File: src/rtl/cic_interp_duc.sv
// Multichannel CIC interpolator for the DUC transmit path.
// Comb stages at the input rate, zero-stuff by R, integrators at the output rate,
// then arithmetic shift and saturation. Channels are time-multiplexed per frame.
module cic_interp_duc #(
    parameter int INPUT_WIDTH           = 16,
    parameter int MIDDLE_WIDTH          = 40,
    parameter int OUTPUT_WIDTH          = 16,
    parameter int CIC_NUMSECS           = 2,
    parameter int CIC_MAX_RATE          = 16,
    parameter int CIC_MAX_CHANNELS      = 2,
    parameter int CIC_CONFIG_DATA_WIDTH = 16
) (
    input  logic                                CLK,
    input  logic                                nRST,
    input  logic                                isConfig,
    output logic                                isConfigACK,
    output logic                                isConfigDone,
    input  logic [CIC_CONFIG_DATA_WIDTH-1:0]    Data_Config_In,
    input  logic signed [INPUT_WIDTH-1:0]       Data_In,
    input  logic                                Data_In_Valid,
    input  logic [3:0]                          Data_In_ChIdx,
    output logic                                Data_In_Ready,
    output logic signed [OUTPUT_WIDTH-1:0]      Data_Out,
    output logic                                Data_Out_Valid,
    output logic [3:0]                          Data_Out_ChIdx,
    output logic                                Data_In_Err
);

    localparam int RW = $clog2(CIC_MAX_RATE + 1);
    localparam int SW = $clog2(MIDDLE_WIDTH);
    localparam int CW = (CIC_MAX_CHANNELS > 1) ? $clog2(CIC_MAX_CHANNELS) : 1;
    localparam int CD = 1 << CW;

    localparam logic signed [MIDDLE_WIDTH-1:0] SAT_HI =
        {{(MIDDLE_WIDTH-OUTPUT_WIDTH+1){1'b0}}, {(OUTPUT_WIDTH-1){1'b1}}};
    localparam logic signed [MIDDLE_WIDTH-1:0] SAT_LO = ~SAT_HI;
    localparam logic [OUTPUT_WIDTH-1:0] OUT_MAX = {1'b0, {(OUTPUT_WIDTH-1){1'b1}}};
    localparam logic [OUTPUT_WIDTH-1:0] OUT_MIN = {1'b1, {(OUTPUT_WIDTH-1){1'b0}}};

    typedef enum logic {ST_IN, ST_OUT} stateT;

    stateT state, stateNext;

    logic [1:0]        cfgCnt;
    logic [4:0]        numCh;
    logic [RW-1:0]     rate;
    logic [SW-1:0]     scale;
    logic [3:0]        kCnt;
    logic [RW-1:0]     phase;
    logic [CW-1:0]     kIdx;
    logic              readyReg;

    logic signed [MIDDLE_WIDTH-1:0] combDly [CIC_NUMSECS][CD];
    logic signed [MIDDLE_WIDTH-1:0] integ   [CIC_NUMSECS][CD];
    logic signed [MIDDLE_WIDTH-1:0] combOut [CD];

    logic signed [MIDDLE_WIDTH-1:0] combIn  [CIC_NUMSECS+1];
    logic signed [MIDDLE_WIDTH-1:0] integIn [CIC_NUMSECS+1];
    logic signed [MIDDLE_WIDTH-1:0] shifted;
    logic [OUTPUT_WIDTH-1:0]        dataOutNext;

    logic [4:0]    numChCfg;
    logic [RW-1:0] rateCfg;
    logic [SW-1:0] scaleCfg;

    logic cfgTake, cfgLast, dataTake, accept, dropped;
    logic chLast, phLast, outStep, readyNext;

    assign kIdx          = kCnt[CW-1:0];
    assign Data_In_Ready = readyReg;

    // State register
    always_ff @(posedge CLK or negedge nRST) begin
        if (!nRST) state <= ST_IN;
        else       state <= stateNext;
    end

    // Next-state: leave ST_IN on the last channel accept, leave ST_OUT after R*NUMCH outputs
    always_comb begin
        stateNext = state;
        unique case (state)
            ST_IN:  if (accept && chLast) stateNext = ST_OUT;
            ST_OUT: if (chLast && phLast) stateNext = ST_IN;
            default: stateNext = ST_IN;
        endcase
    end

    // Output decode: strobes for config capture, sample accept/drop and output compute
    always_comb begin
        cfgTake   = (state == ST_IN) && isConfig;
        cfgLast   = cfgTake && (cfgCnt == 2'd2);
        dataTake  = (state == ST_IN) && readyReg && !isConfig && Data_In_Valid;
        accept    = dataTake && (Data_In_ChIdx == kCnt);
        dropped   = dataTake && (Data_In_ChIdx != kCnt);
        chLast    = ({1'b0, kCnt} == (numCh - 5'd1));
        phLast    = (phase == (rate - RW'(1)));
        outStep   = (state == ST_OUT);
        // Ready is registered so it reflects the state after this edge, staying low
        // while a config sequence is partially collected.
        readyNext = (stateNext == ST_IN) && (cfgTake ? cfgLast : (cfgCnt == 2'd0));
    end

    // Config word clamping
    always_comb begin
        if (Data_Config_In == '0)
            numChCfg = 5'd1;
        else if (Data_Config_In > CIC_CONFIG_DATA_WIDTH'(CIC_MAX_CHANNELS))
            numChCfg = 5'(CIC_MAX_CHANNELS);
        else
            numChCfg = 5'(Data_Config_In);

        if (Data_Config_In == '0)
            rateCfg = RW'(1);
        else if (Data_Config_In > CIC_CONFIG_DATA_WIDTH'(CIC_MAX_RATE))
            rateCfg = RW'(CIC_MAX_RATE);
        else
            rateCfg = RW'(Data_Config_In);

        if (Data_Config_In > CIC_CONFIG_DATA_WIDTH'(MIDDLE_WIDTH - 1))
            scaleCfg = SW'(MIDDLE_WIDTH - 1);
        else
            scaleCfg = SW'(Data_Config_In);
    end

    // Comb and integrator chains for the current channel, combinational within the cycle
    always_comb begin
        combIn[0] = {{(MIDDLE_WIDTH-INPUT_WIDTH){Data_In[INPUT_WIDTH-1]}}, Data_In};
        for (int unsigned j = 0; j < CIC_NUMSECS; j++)
            combIn[j+1] = combIn[j] - combDly[j][kIdx];

        integIn[0] = (phase == '0) ? combOut[kIdx] : '0;
        for (int unsigned j = 0; j < CIC_NUMSECS; j++)
            integIn[j+1] = integ[j][kIdx] + integIn[j];
    end

    // Output scaling: arithmetic shift then saturate to the output range
    always_comb begin
        shifted = integIn[CIC_NUMSECS] >>> scale;
        if (shifted > SAT_HI)
            dataOutNext = OUT_MAX;
        else if (shifted < SAT_LO)
            dataOutNext = OUT_MIN;
        else
            dataOutNext = shifted[OUTPUT_WIDTH-1:0];
    end

    // Datapath, config registers, counters and registered outputs
    always_ff @(posedge CLK or negedge nRST) begin
        if (!nRST) begin
            cfgCnt         <= '0;
            numCh          <= 5'd1;
            rate           <= RW'(1);
            scale          <= '0;
            kCnt           <= '0;
            phase          <= '0;
            readyReg       <= 1'b0;
            isConfigACK    <= 1'b0;
            isConfigDone   <= 1'b0;
            Data_In_Err    <= 1'b0;
            Data_Out       <= '0;
            Data_Out_Valid <= 1'b0;
            Data_Out_ChIdx <= '0;
            for (int unsigned c = 0; c < CD; c++) begin
                combOut[c] <= '0;
                for (int unsigned j = 0; j < CIC_NUMSECS; j++) begin
                    combDly[j][c] <= '0;
                    integ[j][c]   <= '0;
                end
            end
        end else begin
            readyReg       <= readyNext;
            isConfigACK    <= cfgTake;
            isConfigDone   <= cfgLast;
            Data_In_Err    <= dropped;
            Data_Out_Valid <= outStep;

            if (cfgTake) begin
                unique case (cfgCnt)
                    2'd0:    numCh <= numChCfg;
                    2'd1:    rate  <= rateCfg;
                    default: scale <= scaleCfg;
                endcase
                cfgCnt <= cfgLast ? 2'd0 : cfgCnt + 2'd1;
                // Any partially collected frame is abandoned at the first config word.
                kCnt   <= '0;
                phase  <= '0;
                if (cfgLast) begin
                    for (int unsigned c = 0; c < CD; c++) begin
                        combOut[c] <= '0;
                        for (int unsigned j = 0; j < CIC_NUMSECS; j++) begin
                            combDly[j][c] <= '0;
                            integ[j][c]   <= '0;
                        end
                    end
                end
            end else if (accept) begin
                for (int unsigned j = 0; j < CIC_NUMSECS; j++)
                    combDly[j][kIdx] <= combIn[j];
                combOut[kIdx] <= combIn[CIC_NUMSECS];
                kCnt          <= chLast ? 4'd0 : kCnt + 4'd1;
                phase         <= '0;
            end else if (outStep) begin
                for (int unsigned j = 0; j < CIC_NUMSECS; j++)
                    integ[j][kIdx] <= integIn[j+1];
                Data_Out       <= dataOutNext;
                Data_Out_ChIdx <= kCnt;
                kCnt           <= chLast ? 4'd0 : kCnt + 4'd1;
                if (chLast)
                    phase <= phLast ? '0 : phase + RW'(1);
            end
        end
    end

endmodule

File: config.mk
export PLATFORM = ihp-sg13g2
export DESIGN_NAME = cic_interp_duc
export DESIGN_NICKNAME = d
export VERILOG_FILES = /design/src/rtl/cic_interp_duc.sv
export SDC_FILE = /design/constraint.sdc
export NUM_CORES = 1
export LEC_CHECK = 0
export ABC_AREA = 1
export BUFFER_PORTS_ARGS = -buffer_cell sg13g2_buf_1
export CAP_MARGIN = 20
export CORE_AREA = 20 20 296 299
export CTS_CLUSTER_DIAMETER = 100
export DETAILED_ROUTE_END_ITERATION = 8
export DIE_AREA = 0 0 316 319
export PLACE_DENSITY = 0.78
export SLEW_MARGIN = 10
export SYNTH_ARGS = -nofsm -noshare
export SYNTH_HDL_FRONTEND = slang
export SYNTH_SLANG_ARGS = --single-unit
File: constraint.sdc
create_clock -name CLK -period 4.73 [get_ports CLK]
set_input_delay 0.946 -clock CLK [delete_from_list [all_inputs] [get_ports CLK]]
set_output_delay 0.946 -clock CLK [all_outputs]
set_load 0.005 [all_outputs]
* Yosys cells after proc, flatten, opt, wreduce, memory -nomap -nowiden
Cells that the tools add are included.
Operators by class: muxes and demuxes 53, reduce and logical (&&, ||, !) cells 27, magnitude comparators 7, eq/ne operators 8, add/sub/neg operators 9, shift-type cells 1, bitwise operators 6
Operators with widths (count):
- $mux 160 | 6
- $mux 40 | 17
- $bwmux 80 | 5
- $mux 80 | 3
- $add 40x40->40 | 2
- $mux 5 | 9
- $demux 40 s1 | 1
- $gt 40x16->1 const B | 1
- $lt 40x16->1 const B | 1
- $sshr 40x6->40 | 1
- $sub 16x40->40 | 1
- $sub 40x40->40 | 1
- $mux 16 | 2
- $gt 16x2->1 const B | 1
- $gt 16x5->1 const B | 1
- $gt 16x6->1 const B | 1
- $logic_not 16->1 | 1
- $mux 4 | 4
- $logic_and 1x1->1 | 11
- $reduce_and 2->1 | 5
- $sub 5x1->5 const B | 2
- $mux 6 | 1
- $reduce_and 3->1 | 2
- $reduce_bool 3->1 | 2
- other kinds (23) | 30
Word-level totals: logic and storage cells 135, input port bits 40, flip-flop bits (word level) 453

* Logic depth before layout (Yosys ltp)
Gate-level depths: netlist of run 1.
word-level depth 11, depth in mapped cells 69, mapped depth without buffers 64

* Worst setup path before layout of run 1
OpenSTA, ideal clock, no wires.
path kind reg-to-reg, start register kCnt[0], end register Data_Out[10], path slack 205 ps, cell stages (with the launch flop) 59, data required time 4613 ps, library setup time 117 ps, data arrival time 4407 ps, cells stage by stage dfrbpq_1 > buf_16 > buf_16 > o21ai_1 > nand3_1 > buf_4 > o21ai_1 > nand2_2 > nand3_1 > buf_8 > nand3_1 > nand2_2 > nand3_1 > nand2_2 > nand2_1 > nand2_2 > nand3_1 > nand2_2 > (+23 left out) > xor2_1 > nand2b_2 > nand2_2 > nand2_2 > nand3_1 > nand3_1 > nand2_2 > o21ai_1 > inv_2 > nand2_2 > nor2b_2 > nand2_2 > nor2_2 > nand3_1 > a21oi_2 > buf_8 > nand2_2 > nand2_2
On the way: word-level cells in the longest chain between the ends 11, elaborated cells on any way between the ends 22, those cells by class add/sub (2); order compare (2); eq/ne (1); shift (1); mux (12); bitwise (2); reduce/logical (2)
Ends and longest elaborated chain:
- start: declaration | RTL line 48 | logic [3:0] kCnt;
- start signal: assignment | RTL line 200 | kCnt <= chLast ? 4'd0 : kCnt + 4'd1;
- start signal: assignment | RTL line 207 | kCnt <= chLast ? 4'd0 : kCnt + 4'd1;
- $not 1->2 (implied by the code) | RTL line 131, 133
- $mux 40 (implied by the code) (3 in series) | RTL line 131 | integIn[0] = (phase == '0) ? combOut[kIdx] : '0;
- $mux 40 | RTL line 131
- $add 40x40->40 (2 in series) | RTL line 133 | integIn[j+1] = integ[j][kIdx] + integIn[j];
- $sshr 40x6->40 | RTL line 138 | shifted = integIn[CIC_NUMSECS] >>> scale;
- $lt 40x16->1 | RTL line 141 | else if (shifted < SAT_LO)
- $mux 16 | RTL line 141
- $mux 16 | RTL line 139 | if (shifted > SAT_HI)
- end signal: assignment | RTL line 205 | Data_Out <= dataOutNext;
- end: declaration | RTL line 23 | output logic signed [OUTPUT_WIDTH-1:0] Data_Out,
Parallel ways exist; a longest one is shown, timed or not. The select of a mux whose other input is x is not followed. A chain may end at the register's enable or synchronous reset.

* Final worst setup path of run 1
start register phase[0], end register Data_Out[0]
On the way: word-level cells in the longest chain between the ends 8, elaborated cells on any way between the ends 9, those cells by class add/sub (2); order compare (2); shift (1); mux (3); reduce/logical (1)
Ends and longest elaborated chain:
- start: declaration | RTL line 49 | logic [RW-1:0] phase;
- start signal: assignment | RTL line 209 | phase <= phLast ? '0 : phase + RW'(1);
- $logic_not 5->1 (*) | RTL line 131
- $mux 40 (*) | RTL line 131
- $add 40x40->40 (*) (2 in series) | RTL line 133
- $sshr 40x6->40 (*) | RTL line 138
- $lt 40x16->1 | RTL line 141
- $mux 16 | RTL line 141
- $mux 16 (*) | RTL line 139
Every way passes the cells marked *; elsewhere a longest branch is shown, timed or not.

==> flow_summary.ini, run 1 <==
[status]
status = finished with violations
violations = setup timing

[logic_synthesis]
synth_ff_type = dfrbpq_1
synth_area_leaders = dfrbpq_1 41%, nand2_1 13%, o21ai_1 11%, inv_1 4.1%, nor2_1 3.6%
netlist_area_um2 = 43000
yosysTopAreaCellShare = 0.406
synth_seq_cells = 356
avgSynthCellArea_um2 = 13.2
syn_inst = 3251
netlist-cell-type-count = 40
ys_warn_count = 1
synth_top_area_cell = dfrbpq_1
synth-seq-area-share = 0.406
syn_nets = 3291

[global_route]
grt-ovfl-total = 0
grt_max_degree = 9
grt_use_metal3 = 0.181
grt_pass1_wl_mm = 146
track_usage = 0.117
gr-max-usage-layer = Metal2
gr-usage-metal2 = 0.294
metal4_usage = 0.00213
grt_pass1_vias = 22878
antenna_found_initial = 0

[sta]
fin_worst_hold_slack_ns = 0.286
drv_fanout = 0
finalCritPeriodShare = 1.09
slew_viol_final = 0
setup_violations = 15
worst_slew_pin_slew_ns = 0.448
period_minus_slack_ns = 5.14
worst_slack_ns = -0.412
fin_skew_ns = 0.0137
fmax_ghz = 0.194
maxSlewHeadroom = 0.821
rsz0062_at_grt = true
hold_violations = 0

[finish]
diodes = 0
drive_gt1_frac = 0.0903
final_nets = 3937
finish.utilization = 0.644
syn_to_final_growth_pct = 13.8
final_cell_mix = 729 x buf_1, 699 x nand2_1, 505 x o21ai_1
layout_commonest_cell = buf_1

[setup_path]
crit_type = flip-flop to flip-flop
worstSetupStartpointType = flip-flop
critPathMostFrequentCell = nand2_2
required_ns = 4.94
crit_fanout = 8
crit_path_end_kind = flip-flop
critPathArrivalTime_ns = 5.35
crit_path_top_delay_cell = xor2_1
crit_path_max_incr_delay_ns = 0.21

[route]
ant_nets = 0
avgViaCountPerCell = 6.13
drt_iter0_drc = 1598
wire_per_inst_um = 23.7
vias = 23893
wl_mm = 92.4
drc = 0
drt_first_pass_iters = 5

[die]
core-area_um2 = 76000
start_util = 0.566
tap_cells = 0
boundaryPins = 65
dieArea_um2 = 101000
die_h_um = 319
rows = 73
die_w_um = 316

[clocking]
ctsHoldBuffers = 0
clk_pin_slew_worst_paths_ns = 0.03
cts_root_buffer = buf_8
h-tree-depth = 3
clockBufferDepth = 3
clock_sinks = 356
numCtsBuffers = 54
insertion_delay_ns = 0.34
cts_tree = done

[place]
dp_hpwl_mm = 72.6
gp_congestion = 0.531
io_buffers = 64

[min_path]
hp-class = flip-flop to flip-flop

[run]
maxCapViolCount = 0
==> registers in the layout, summed over array words and instances (netlist names), 4 cells and up <==
name            flops
Data_Out           16
phase               5
combOut            80
combDly            66
Data_Out_ChIdx      4
scale               6
rate                5
integ             160
kCnt                4
==> final timing paths <==
check,from,depth (start not counted),endpoint,slack (ns)
max,phase[0]$_DFFE_PN0P_,56,Data_Out[0]$_DFFE_PN0P_,-0.41
min,combDly[123]$_DFFE_PN0P_,2,combDly[123]$_DFFE_PN0P_,0.29
max reg2reg,phase[0]$_DFFE_PN0P_,56,Data_Out[0]$_DFFE_PN0P_,-0.41
min reg2reg,combDly[123]$_DFFE_PN0P_,2,combDly[123]$_DFFE_PN0P_,0.29
max in group asynchronous,nRST,6,combDly[52]$_DFFE_PN0P_,2.54
min in group asynchronous,nRST,2,integ[75]$_DFFE_PN0P_,1.17
==> Yosys cell counts (12+ instances only) <==
library cell    n
nor3_1         15
a21o_1         17
and2_1         23
buf_16         18
dfrbpq_1      356
inv_1         327
xnor2_1        73
buf_4          12
buf_8          23
nor2b_2        12
buf_1          95
nand2_1       746
o21ai_1       505
nand2b_1      139
nand2_2       134
nand2b_2       12
xor2_1         40
nor2_1        214
buf_2          19
nand3_1       166
a21oi_1       170
nor2b_1        57
==> per-stage QoR <==
step / instances / setup slack, ns / TNS [ns] / cell area [µm²]
after floorplan: 3251 / 0.205 / 0 / 43000
after global placement: 3778 / -0.193 / -2.57 / 45800
after detailed placement: 3778 / -0.476 / -6.36 / 45800
after CTS: 3858 / -0.345 / -4.83 / 48400
after global routing: 3899 / -0.874 / -13.06 / 48900
final: 3899 / -0.412 / -5.92 / 48900
==> per-layer routing <==
layer	share of wire	routed length (µm)	vias to the layer above
Metal5	0.00062	57	-
Metal4	0.056	5210	12
Metal1	-	-	11949
Metal3	0.43	39400	973
Metal2	0.52	47700	10959
==> critical path: cells and delay by family (launching register included) <==
kind                      cells  cell delay [ns]
and+or+nand+nor              45             3.56
buffers and inverters         6             0.55
AOI/OAI and AO/OA             3             0.37
xor gates and xnor gates      2             0.35
DFF                           1             0.18
==> logic make-up after synthesis <==
| group | share of synthesized area |
|---|---|
| xor+xnor | 0.0381 |
| simple gates | 0.295 |
| compound gates | 0.154 |
| buf+inv | 0.102 |
| flops | 0.406 |
| mux | 0.00608 |
==> area by class of cell <==
class / instances / area, µm²
fillers: 3936 / 27100
clock inverters: 1 / 10.9
clock buffers: 57 / 2390
multi-input cells: 2383 / 21400
flip-flops and latches: 356 / 17400
repair buffers: 758 / 5680
inverters: 344 / 1970
==> repair_timing <==
item / in CTS / in global routing
endpoints found under the setup margin: 15 / 19
pin swaps: 16 / 51
endpoints found under the hold margin: 0 / 0
cloned: 0 / 0
resized for setup: 14 / 66
setup buffers: 22 / 44
Power of run 1 is not shown: default switching activity piles up to over one toggle a cycle in this logic, so the estimate is an artifact.
==> inputs of run 2 (changes only) <==
--- a/config.mk
+++ b/config.mk
@@ -13,6 +13,7 @@
 export DETAILED_ROUTE_END_ITERATION = 8
 export DIE_AREA = 0 0 316 319
 export PLACE_DENSITY = 0.78
+export SKIP_LAST_GASP = 1
 export SLEW_MARGIN = 10
 export SYNTH_ARGS = -nofsm -noshare
 export SYNTH_HDL_FRONTEND = slang
==> run 2 against run 1 <==
The flow still finishes with violations (setup timing). Design area about the same. Setup slack worse by 0.021 ns. Register-to-register slack lost 0.02 ns. Maximum frequency shrank 0.41%. Cell count increased by 0.10%. Flip-flop and latch count stayed put.
==> flow_summary.ini, run 2 (synthesized netlist as in run 1, its figures left out) <==
[status]
status = finished with violations
violations = setup timing

[route]
drt_iter0_drc = 1568
wire_per_inst_um = 23.7
wl_mm = 92.4
drc = 0
ant_nets = 0
avgViaCountPerCell = 6.12
drt_first_pass_iters = 5
vias = 23867

[sta]
drv_fanout = 0
fin_skew_ns = 0.0126
setup_violations = 15
hold_violations = 0
worst_slack_ns = -0.433
period_minus_slack_ns = 5.16
fmax_ghz = 0.194
finalCritPeriodShare = 1.09
maxSlewHeadroom = 0.816
worst_slew_pin_slew_ns = 0.462
rsz0062_at_grt = true
slew_viol_final = 0

[die]
die_w_um = 316
core-area_um2 = 76000
die_h_um = 319
boundaryPins = 65
dieArea_um2 = 101000
tap_cells = 0
start_util = 0.566
rows = 73

[setup_path]
timing.rr.end = Data_Out[0]$_DFFE_PN0P_
crit_type = flip-flop to flip-flop
crit_end = Data_Out[0]$_DFFE_PN0P_
required_ns = 4.94
worstSetupStartpointType = flip-flop
r2r_cells = 58
crit_path_end_kind = flip-flop
crit_fanout = 8
critPathMostFrequentCell = nand2_2
crit_path_max_incr_delay_ns = 0.21
worstSetupStartpoint = phase[0]$_DFFE_PN0P_
reg2reg_slack_ns = -0.43
critPathArrivalTime_ns = 5.38
crit_path_top_delay_cell = xor2_1
r2r-start = phase[0]$_DFFE_PN0P_

[clocking]
ctsHoldBuffers = 0
insertion_delay_ns = 0.34
cts_tree = done
clk_pin_slew_worst_paths_ns = 0.03
h-tree-depth = 3
numCtsBuffers = 54
clock_sinks = 356
clockBufferDepth = 3
cts_root_buffer = buf_8

[finish]
diodes = 0
drive_gt1_frac = 0.0897
largestRegisters = integ x160, combOut x80, combDly x66
final_nets = 3941
largest_reg_flops = 160
largest-register = integ
syn_to_final_growth_pct = 13.9
layout_commonest_cell = buf_1
final_cell_mix = 732 x buf_1, 702 x nand2_1, 505 x o21ai_1
stdcell_count = 3903

[global_route]
grt_max_degree = 9
grt_pass1_vias = 22875
antenna_found_initial = 0
grt-ovfl-total = 0
grt_pass1_wl_mm = 146
track_usage = 0.117

[place]
dp_hpwl_mm = 72.6
gp_congestion = 0.531
dp_cells = 3778
io_buffers = 64

[run]
maxCapViolCount = 0

[min_path]
hp-class = flip-flop to flip-flop
[run 2: worst min-delay path by stage]
| stage | start | end | slack [ns] | depth (start not counted) |
|---|---|---|---|---|
| after detailed placement | combDly[123]$_DFFE_PN0P_ | combDly[123]$_DFFE_PN0P_ | 0.28 | 2 |
| final | combDly[123]$_DFFE_PN0P_ | combDly[123]$_DFFE_PN0P_ | 0.29 | 2 |
| after global placement | combDly[4]$_DFFE_PN0P_ | combDly[4]$_DFFE_PN0P_ | 0.28 | 2 |
| after global routing | integ[154]$_DFFE_PN0P_ | integ[154]$_DFFE_PN0P_ | 0.30 | 2 |
| after CTS | combDly[123]$_DFFE_PN0P_ | combDly[123]$_DFFE_PN0P_ | 0.29 | 2 |
| after floorplan | outStep$_DFF_PN0_ | Data_Out_Valid$_DFF_PN0_ | 0.21 | 0 |
[run 2: through the flow]
step	worst slack, ns	setup TNS, ns	util	instance area [µm²]	hold WS [ns]
floorplan	0.205	0	-	43000	0.212
global placement	-0.193	-2.57	0.602	45800	0.275
detailed placement	-0.476	-6.36	0.602	45800	0.279
CTS	-0.366	-5.15	0.636	48400	0.287
global route	-0.865	-13.08	0.644	49000	0.297
finish	-0.433	-6.20	0.644	49000	0.286
[run 2: layout make-up]
class,instances,area [µm²]
Timing Repair Buffer,762,5710
Inverter,344,1970
Multi-Input combinational cell,2383,21400
Clock inverter,1,10.9
Fill cell,3943,27100
Clock buffer,57,2390
Sequential cell,356,17400
[run 2: worst max-delay path: cells and delay by family, from the launching register on]
| kind | cells | cell delay [ns] |
|---|---|---|
| buffers and inverters | 6 | 0.54 |
| xor gates and xnor gates | 2 | 0.35 |
| AOI/OAI and AO/OA | 2 | 0.28 |
| DFF | 1 | 0.18 |
| and+or+nand+nor | 48 | 3.68 |
[run 2: per-layer routing]
metal	global-route usage	wire length, µm
Metal2	0.294	47600
Metal3	0.181	39200
Metal4	0.00213	5350
Metal5	0	154
[run 2: repair_timing]
action                     in CTS  in global routing
setup endpoints to repair      15                 19
resized for setup              12                 66
pin swaps                      14                 55
setup buffers                  22                 49
Power of run 2 is left out for the same reason.
==> inputs of run 3 (changes only) <==
--- a/config.mk
+++ b/config.mk
@@ -5,14 +5,15 @@
 export SDC_FILE = /design/constraint.sdc
 export NUM_CORES = 1
 export LEC_CHECK = 0
-export ABC_AREA = 1
+export ABC_AREA = 0
 export BUFFER_PORTS_ARGS = -buffer_cell sg13g2_buf_1
 export CAP_MARGIN = 20
-export CORE_AREA = 20 20 296 299
+export CORE_AREA = 20 20 323 326
 export CTS_CLUSTER_DIAMETER = 100
 export DETAILED_ROUTE_END_ITERATION = 8
-export DIE_AREA = 0 0 316 319
-export PLACE_DENSITY = 0.78
+export DIE_AREA = 0 0 343 346
+export MAX_ROUTING_LAYER = Metal4
+export PLACE_DENSITY = 0.79
 export SKIP_LAST_GASP = 1
 export SLEW_MARGIN = 10
 export SYNTH_ARGS = -nofsm -noshare
==> run 3 against run 2 <==
The flow still finishes with violations (setup timing). Maximum frequency increased by 0.46%. Global-route usage increased by 7.1 points. Non-clock buffer count increased by 583. Die area increased by 18%. Sequential share of layout area decreased by 7.6 points. Design area increased by 27%. Routed wire length increased by 41%. Clock skew decreased by 0.0044 ns. Flip-flop and latch count unchanged. Critical path type unchanged. Critical endpoint is now Data_Out[12]$_DFFE_PN0P_. Highest routed layer is now Metal4.
==> flow_summary.ini, run 3 <==
[global_route]
grt_pass1_vias = 29843
grt_max_degree = 9
antenna_found_initial = 0
grt_pass1_wl_mm = 198
track_usage = 0.187
grt-ovfl-total = 0

[logic_synthesis]
synth-seq-area-share = 0.331
synth_top_area_cell = dfrbpq_1
avgSynthCellArea_um2 = 13.7
syn_nets = 3896
synth_area_leaders = dfrbpq_1 33%, o21ai_1 8.1%, nand2_1 5.6%, nand3_1 4.7%, mux2_1 4.5%
synthTopCellsByCount = 468 x o21ai_1, 404 x nand2_1, 356 x dfrbpq_1
syn_inst = 3856
synth_seq_cells = 356
netlist-cell-type-count = 42
ys_warn_count = 1
synth_ff_type = dfrbpq_1
netlist_area_um2 = 52700
yosysTopAreaCellShare = 0.331
synth.most_common_cell = o21ai_1

[setup_path]
required_ns = 4.89
critPathMostFrequentCell = buf_2
crit_fanout = 8
critPathArrivalTime_ns = 5.30
crit_type = flip-flop to flip-flop
crit_path_end_kind = flip-flop
crit_path_top_delay_cell = o21ai_1
worstSetupStartpointType = flip-flop
crit_path_max_incr_delay_ns = 0.22

[run]
maxCapViolCount = 0

[place]
dp_hpwl_mm = 101
gp_congestion = 0.699
io_buffers = 64
place_area_um2 = 57400

[sta]
worst_slack_ns = -0.409
hold_violations = 0
drv_fanout = 0
finalCritPeriodShare = 1.09
fin_worst_hold_slack_ns = 0.282
setup_violations = 15
fin_skew_ns = 0.00817
rsz0062_at_grt = true
fmax_ghz = 0.195
period_minus_slack_ns = 5.14
slew_viol_final = 0
worst_slew_pin_slew_ns = 0.771
maxSlewHeadroom = 0.693

[clocking]
clock_sinks = 356
clockBufferDepth = 3
cts_tree = done
h-tree-depth = 3
cts_root_buffer = buf_16
insertion_delay_ns = 0.29
clk_pin_slew_worst_paths_ns = 0.02
numCtsBuffers = 57

[route]
wl_metal4_mm = 11.5
drt_first_pass_iters = 5
top_layer = Metal4
metal2_length_mm = 61.7
ant_nets = 0
wire_per_inst_um = 27.2
wl_metal3_mm = 57.1
wl_mm = 130
avgViaCountPerCell = 6.71
vias = 32149
drt_iter0_drc = 2448
drc = 0

[finish]
largest-register = integ
multi_input_area_um2 = 30300
fin_area_um2 = 62200
final_cell_mix = 1,171 x buf_1, 468 x o21ai_1, 397 x nand2_1
final_nets = 4823
largest_reg_flops = 160
layout_commonest_cell = buf_1
register_area_um2 = 17400
fillers = 4400
diodes = 0
largestRegisters = integ x160, combOut x80, combDly x66
syn_to_final_growth_pct = 17.9
drive_gt1_frac = 0.0749

[power_and_ir_drop]
leakagePower_uw = 2.24
powerDensity_nw_per_um2 = 320
max-vdd-ir-drop_uv = 16500

[die]
die_h_um = 346
tap_cells = 0
start_util = 0.577
boundaryPins = 65
rows = 80
dieArea_um2 = 119000
core-area_um2 = 91400
die_w_um = 343

[status]
violations = setup timing
status = finished with violations

[min_path]
hp-class = flip-flop to flip-flop
==> run 3: cell count changes in the layout (fill, tap and decap cells not counted), sizes merged, moves of 67 or more <==
cell and change:
nand2b -74, and2 +103, nand3 +108, nand2 -470, inv -192, a21oi +88
a221oi +67, mux2 +119, a21o +121, buf +588, xnor2 +88, a22oi +104
==> run 3: worst paths after layout <==
| kind | startpoint | end | slack [ns] | cells after the start |
|---|---|---|---|---|
| max in group asynchronous | nRST | combOut[23]$_DFFE_PN0P_ | 2.51 | 6 |
| worst max-delay path | phase[4]$_DFFE_PN0P_ | Data_Out[12]$_DFFE_PN0P_ | -0.41 | 39 |
| worst min-delay path | combOut[10]$_DFFE_PN0P_ | combOut[10]$_DFFE_PN0P_ | 0.28 | 2 |
| worst min register to register | combOut[10]$_DFFE_PN0P_ | combOut[10]$_DFFE_PN0P_ | 0.28 | 2 |
| worst max register to register | phase[4]$_DFFE_PN0P_ | Data_Out[12]$_DFFE_PN0P_ | -0.41 | 39 |
| min in group asynchronous | nRST | integ[119]$_DFFE_PN0P_ | 1.04 | 1 |
==> run 3: area by class of cell <==
cell class,count,area share
clock buffer,62,0.0445
timing repair buffer,1345,0.174
sequential,356,0.281
multi-input combinational,2874,0.487
clock inverter,4,0.000379
inverter,149,0.0132
==> run 3: repair_timing <==
item | CTS | global route
resized for setup | 67 | 83
hold buffers | 0 | 0
cloned | 0 | 0
setup endpoints to repair | 57 | 65
pin swaps | 93 | 154
setup buffers | 92 | 83
==> run 3: logic make-up (layout without fill, tap and decap cells) <==
family          count (synthesis)  in the layout  share of synthesized area
compound gates               1055           1055                      0.204
xor+xnor                      221            221                     0.0608
buf+inv                       626           1560                      0.102
flops                         356            356                      0.331
mux                           154            154                     0.0610
simple gates                 1444           1444                      0.242
==> run 3: worst max-delay path, delay by kind of cell, from the launching register on <==
kind,cells,cell delay [ns]
and+or+nand+nor,13,1.72
AOI/OAI and AO/OA,11,1.39
buffers and inverters,13,1.33
muxes,1,0.21
DFF,1,0.19
xor gates and xnor gates,1,0.16
==> run 3: power breakdown <==
part | switching, µW | total, µW | internal [µW]
logic | 6630 | 11500 | 4880
clock network | 948 | 2830 | 1880
registers | 354 | 5550 | 5190
total | 7930 | 19900 | 12000
==> run 3: routing by layer <==
metal | vias to the layer above | track usage
Metal5 | - | -
Metal4 | 0 | 0.00811
Metal3 | 1859 | 0.215
Metal2 | 14814 | 0.333
Metal1 | 15476 | -
==> run 3: metrics by stage <==
| stage | cells | setup WS, ns | power, µW | TNS (ns) | utilization |
|---|---|---|---|---|---|
| 3_5_place_dp | 4552 | -0.386 | 16000 | -8.27 | 0.627 |
| 6_report | 4790 | -0.409 | 19900 | -5.81 | 0.680 |
| 5_1_grt | 4790 | -0.667 | 20900 | -13.43 | 0.680 |
| 4_1_cts | 4710 | -0.196 | 19200 | -2.74 | 0.669 |
| 2_1_floorplan | 3856 | 0.193 | 12500 | 0 | - |
| 3_3_place_gp | 4552 | -0.343 | 15800 | -4.81 | 0.627 |
Power figures use the tool's default switching activity.
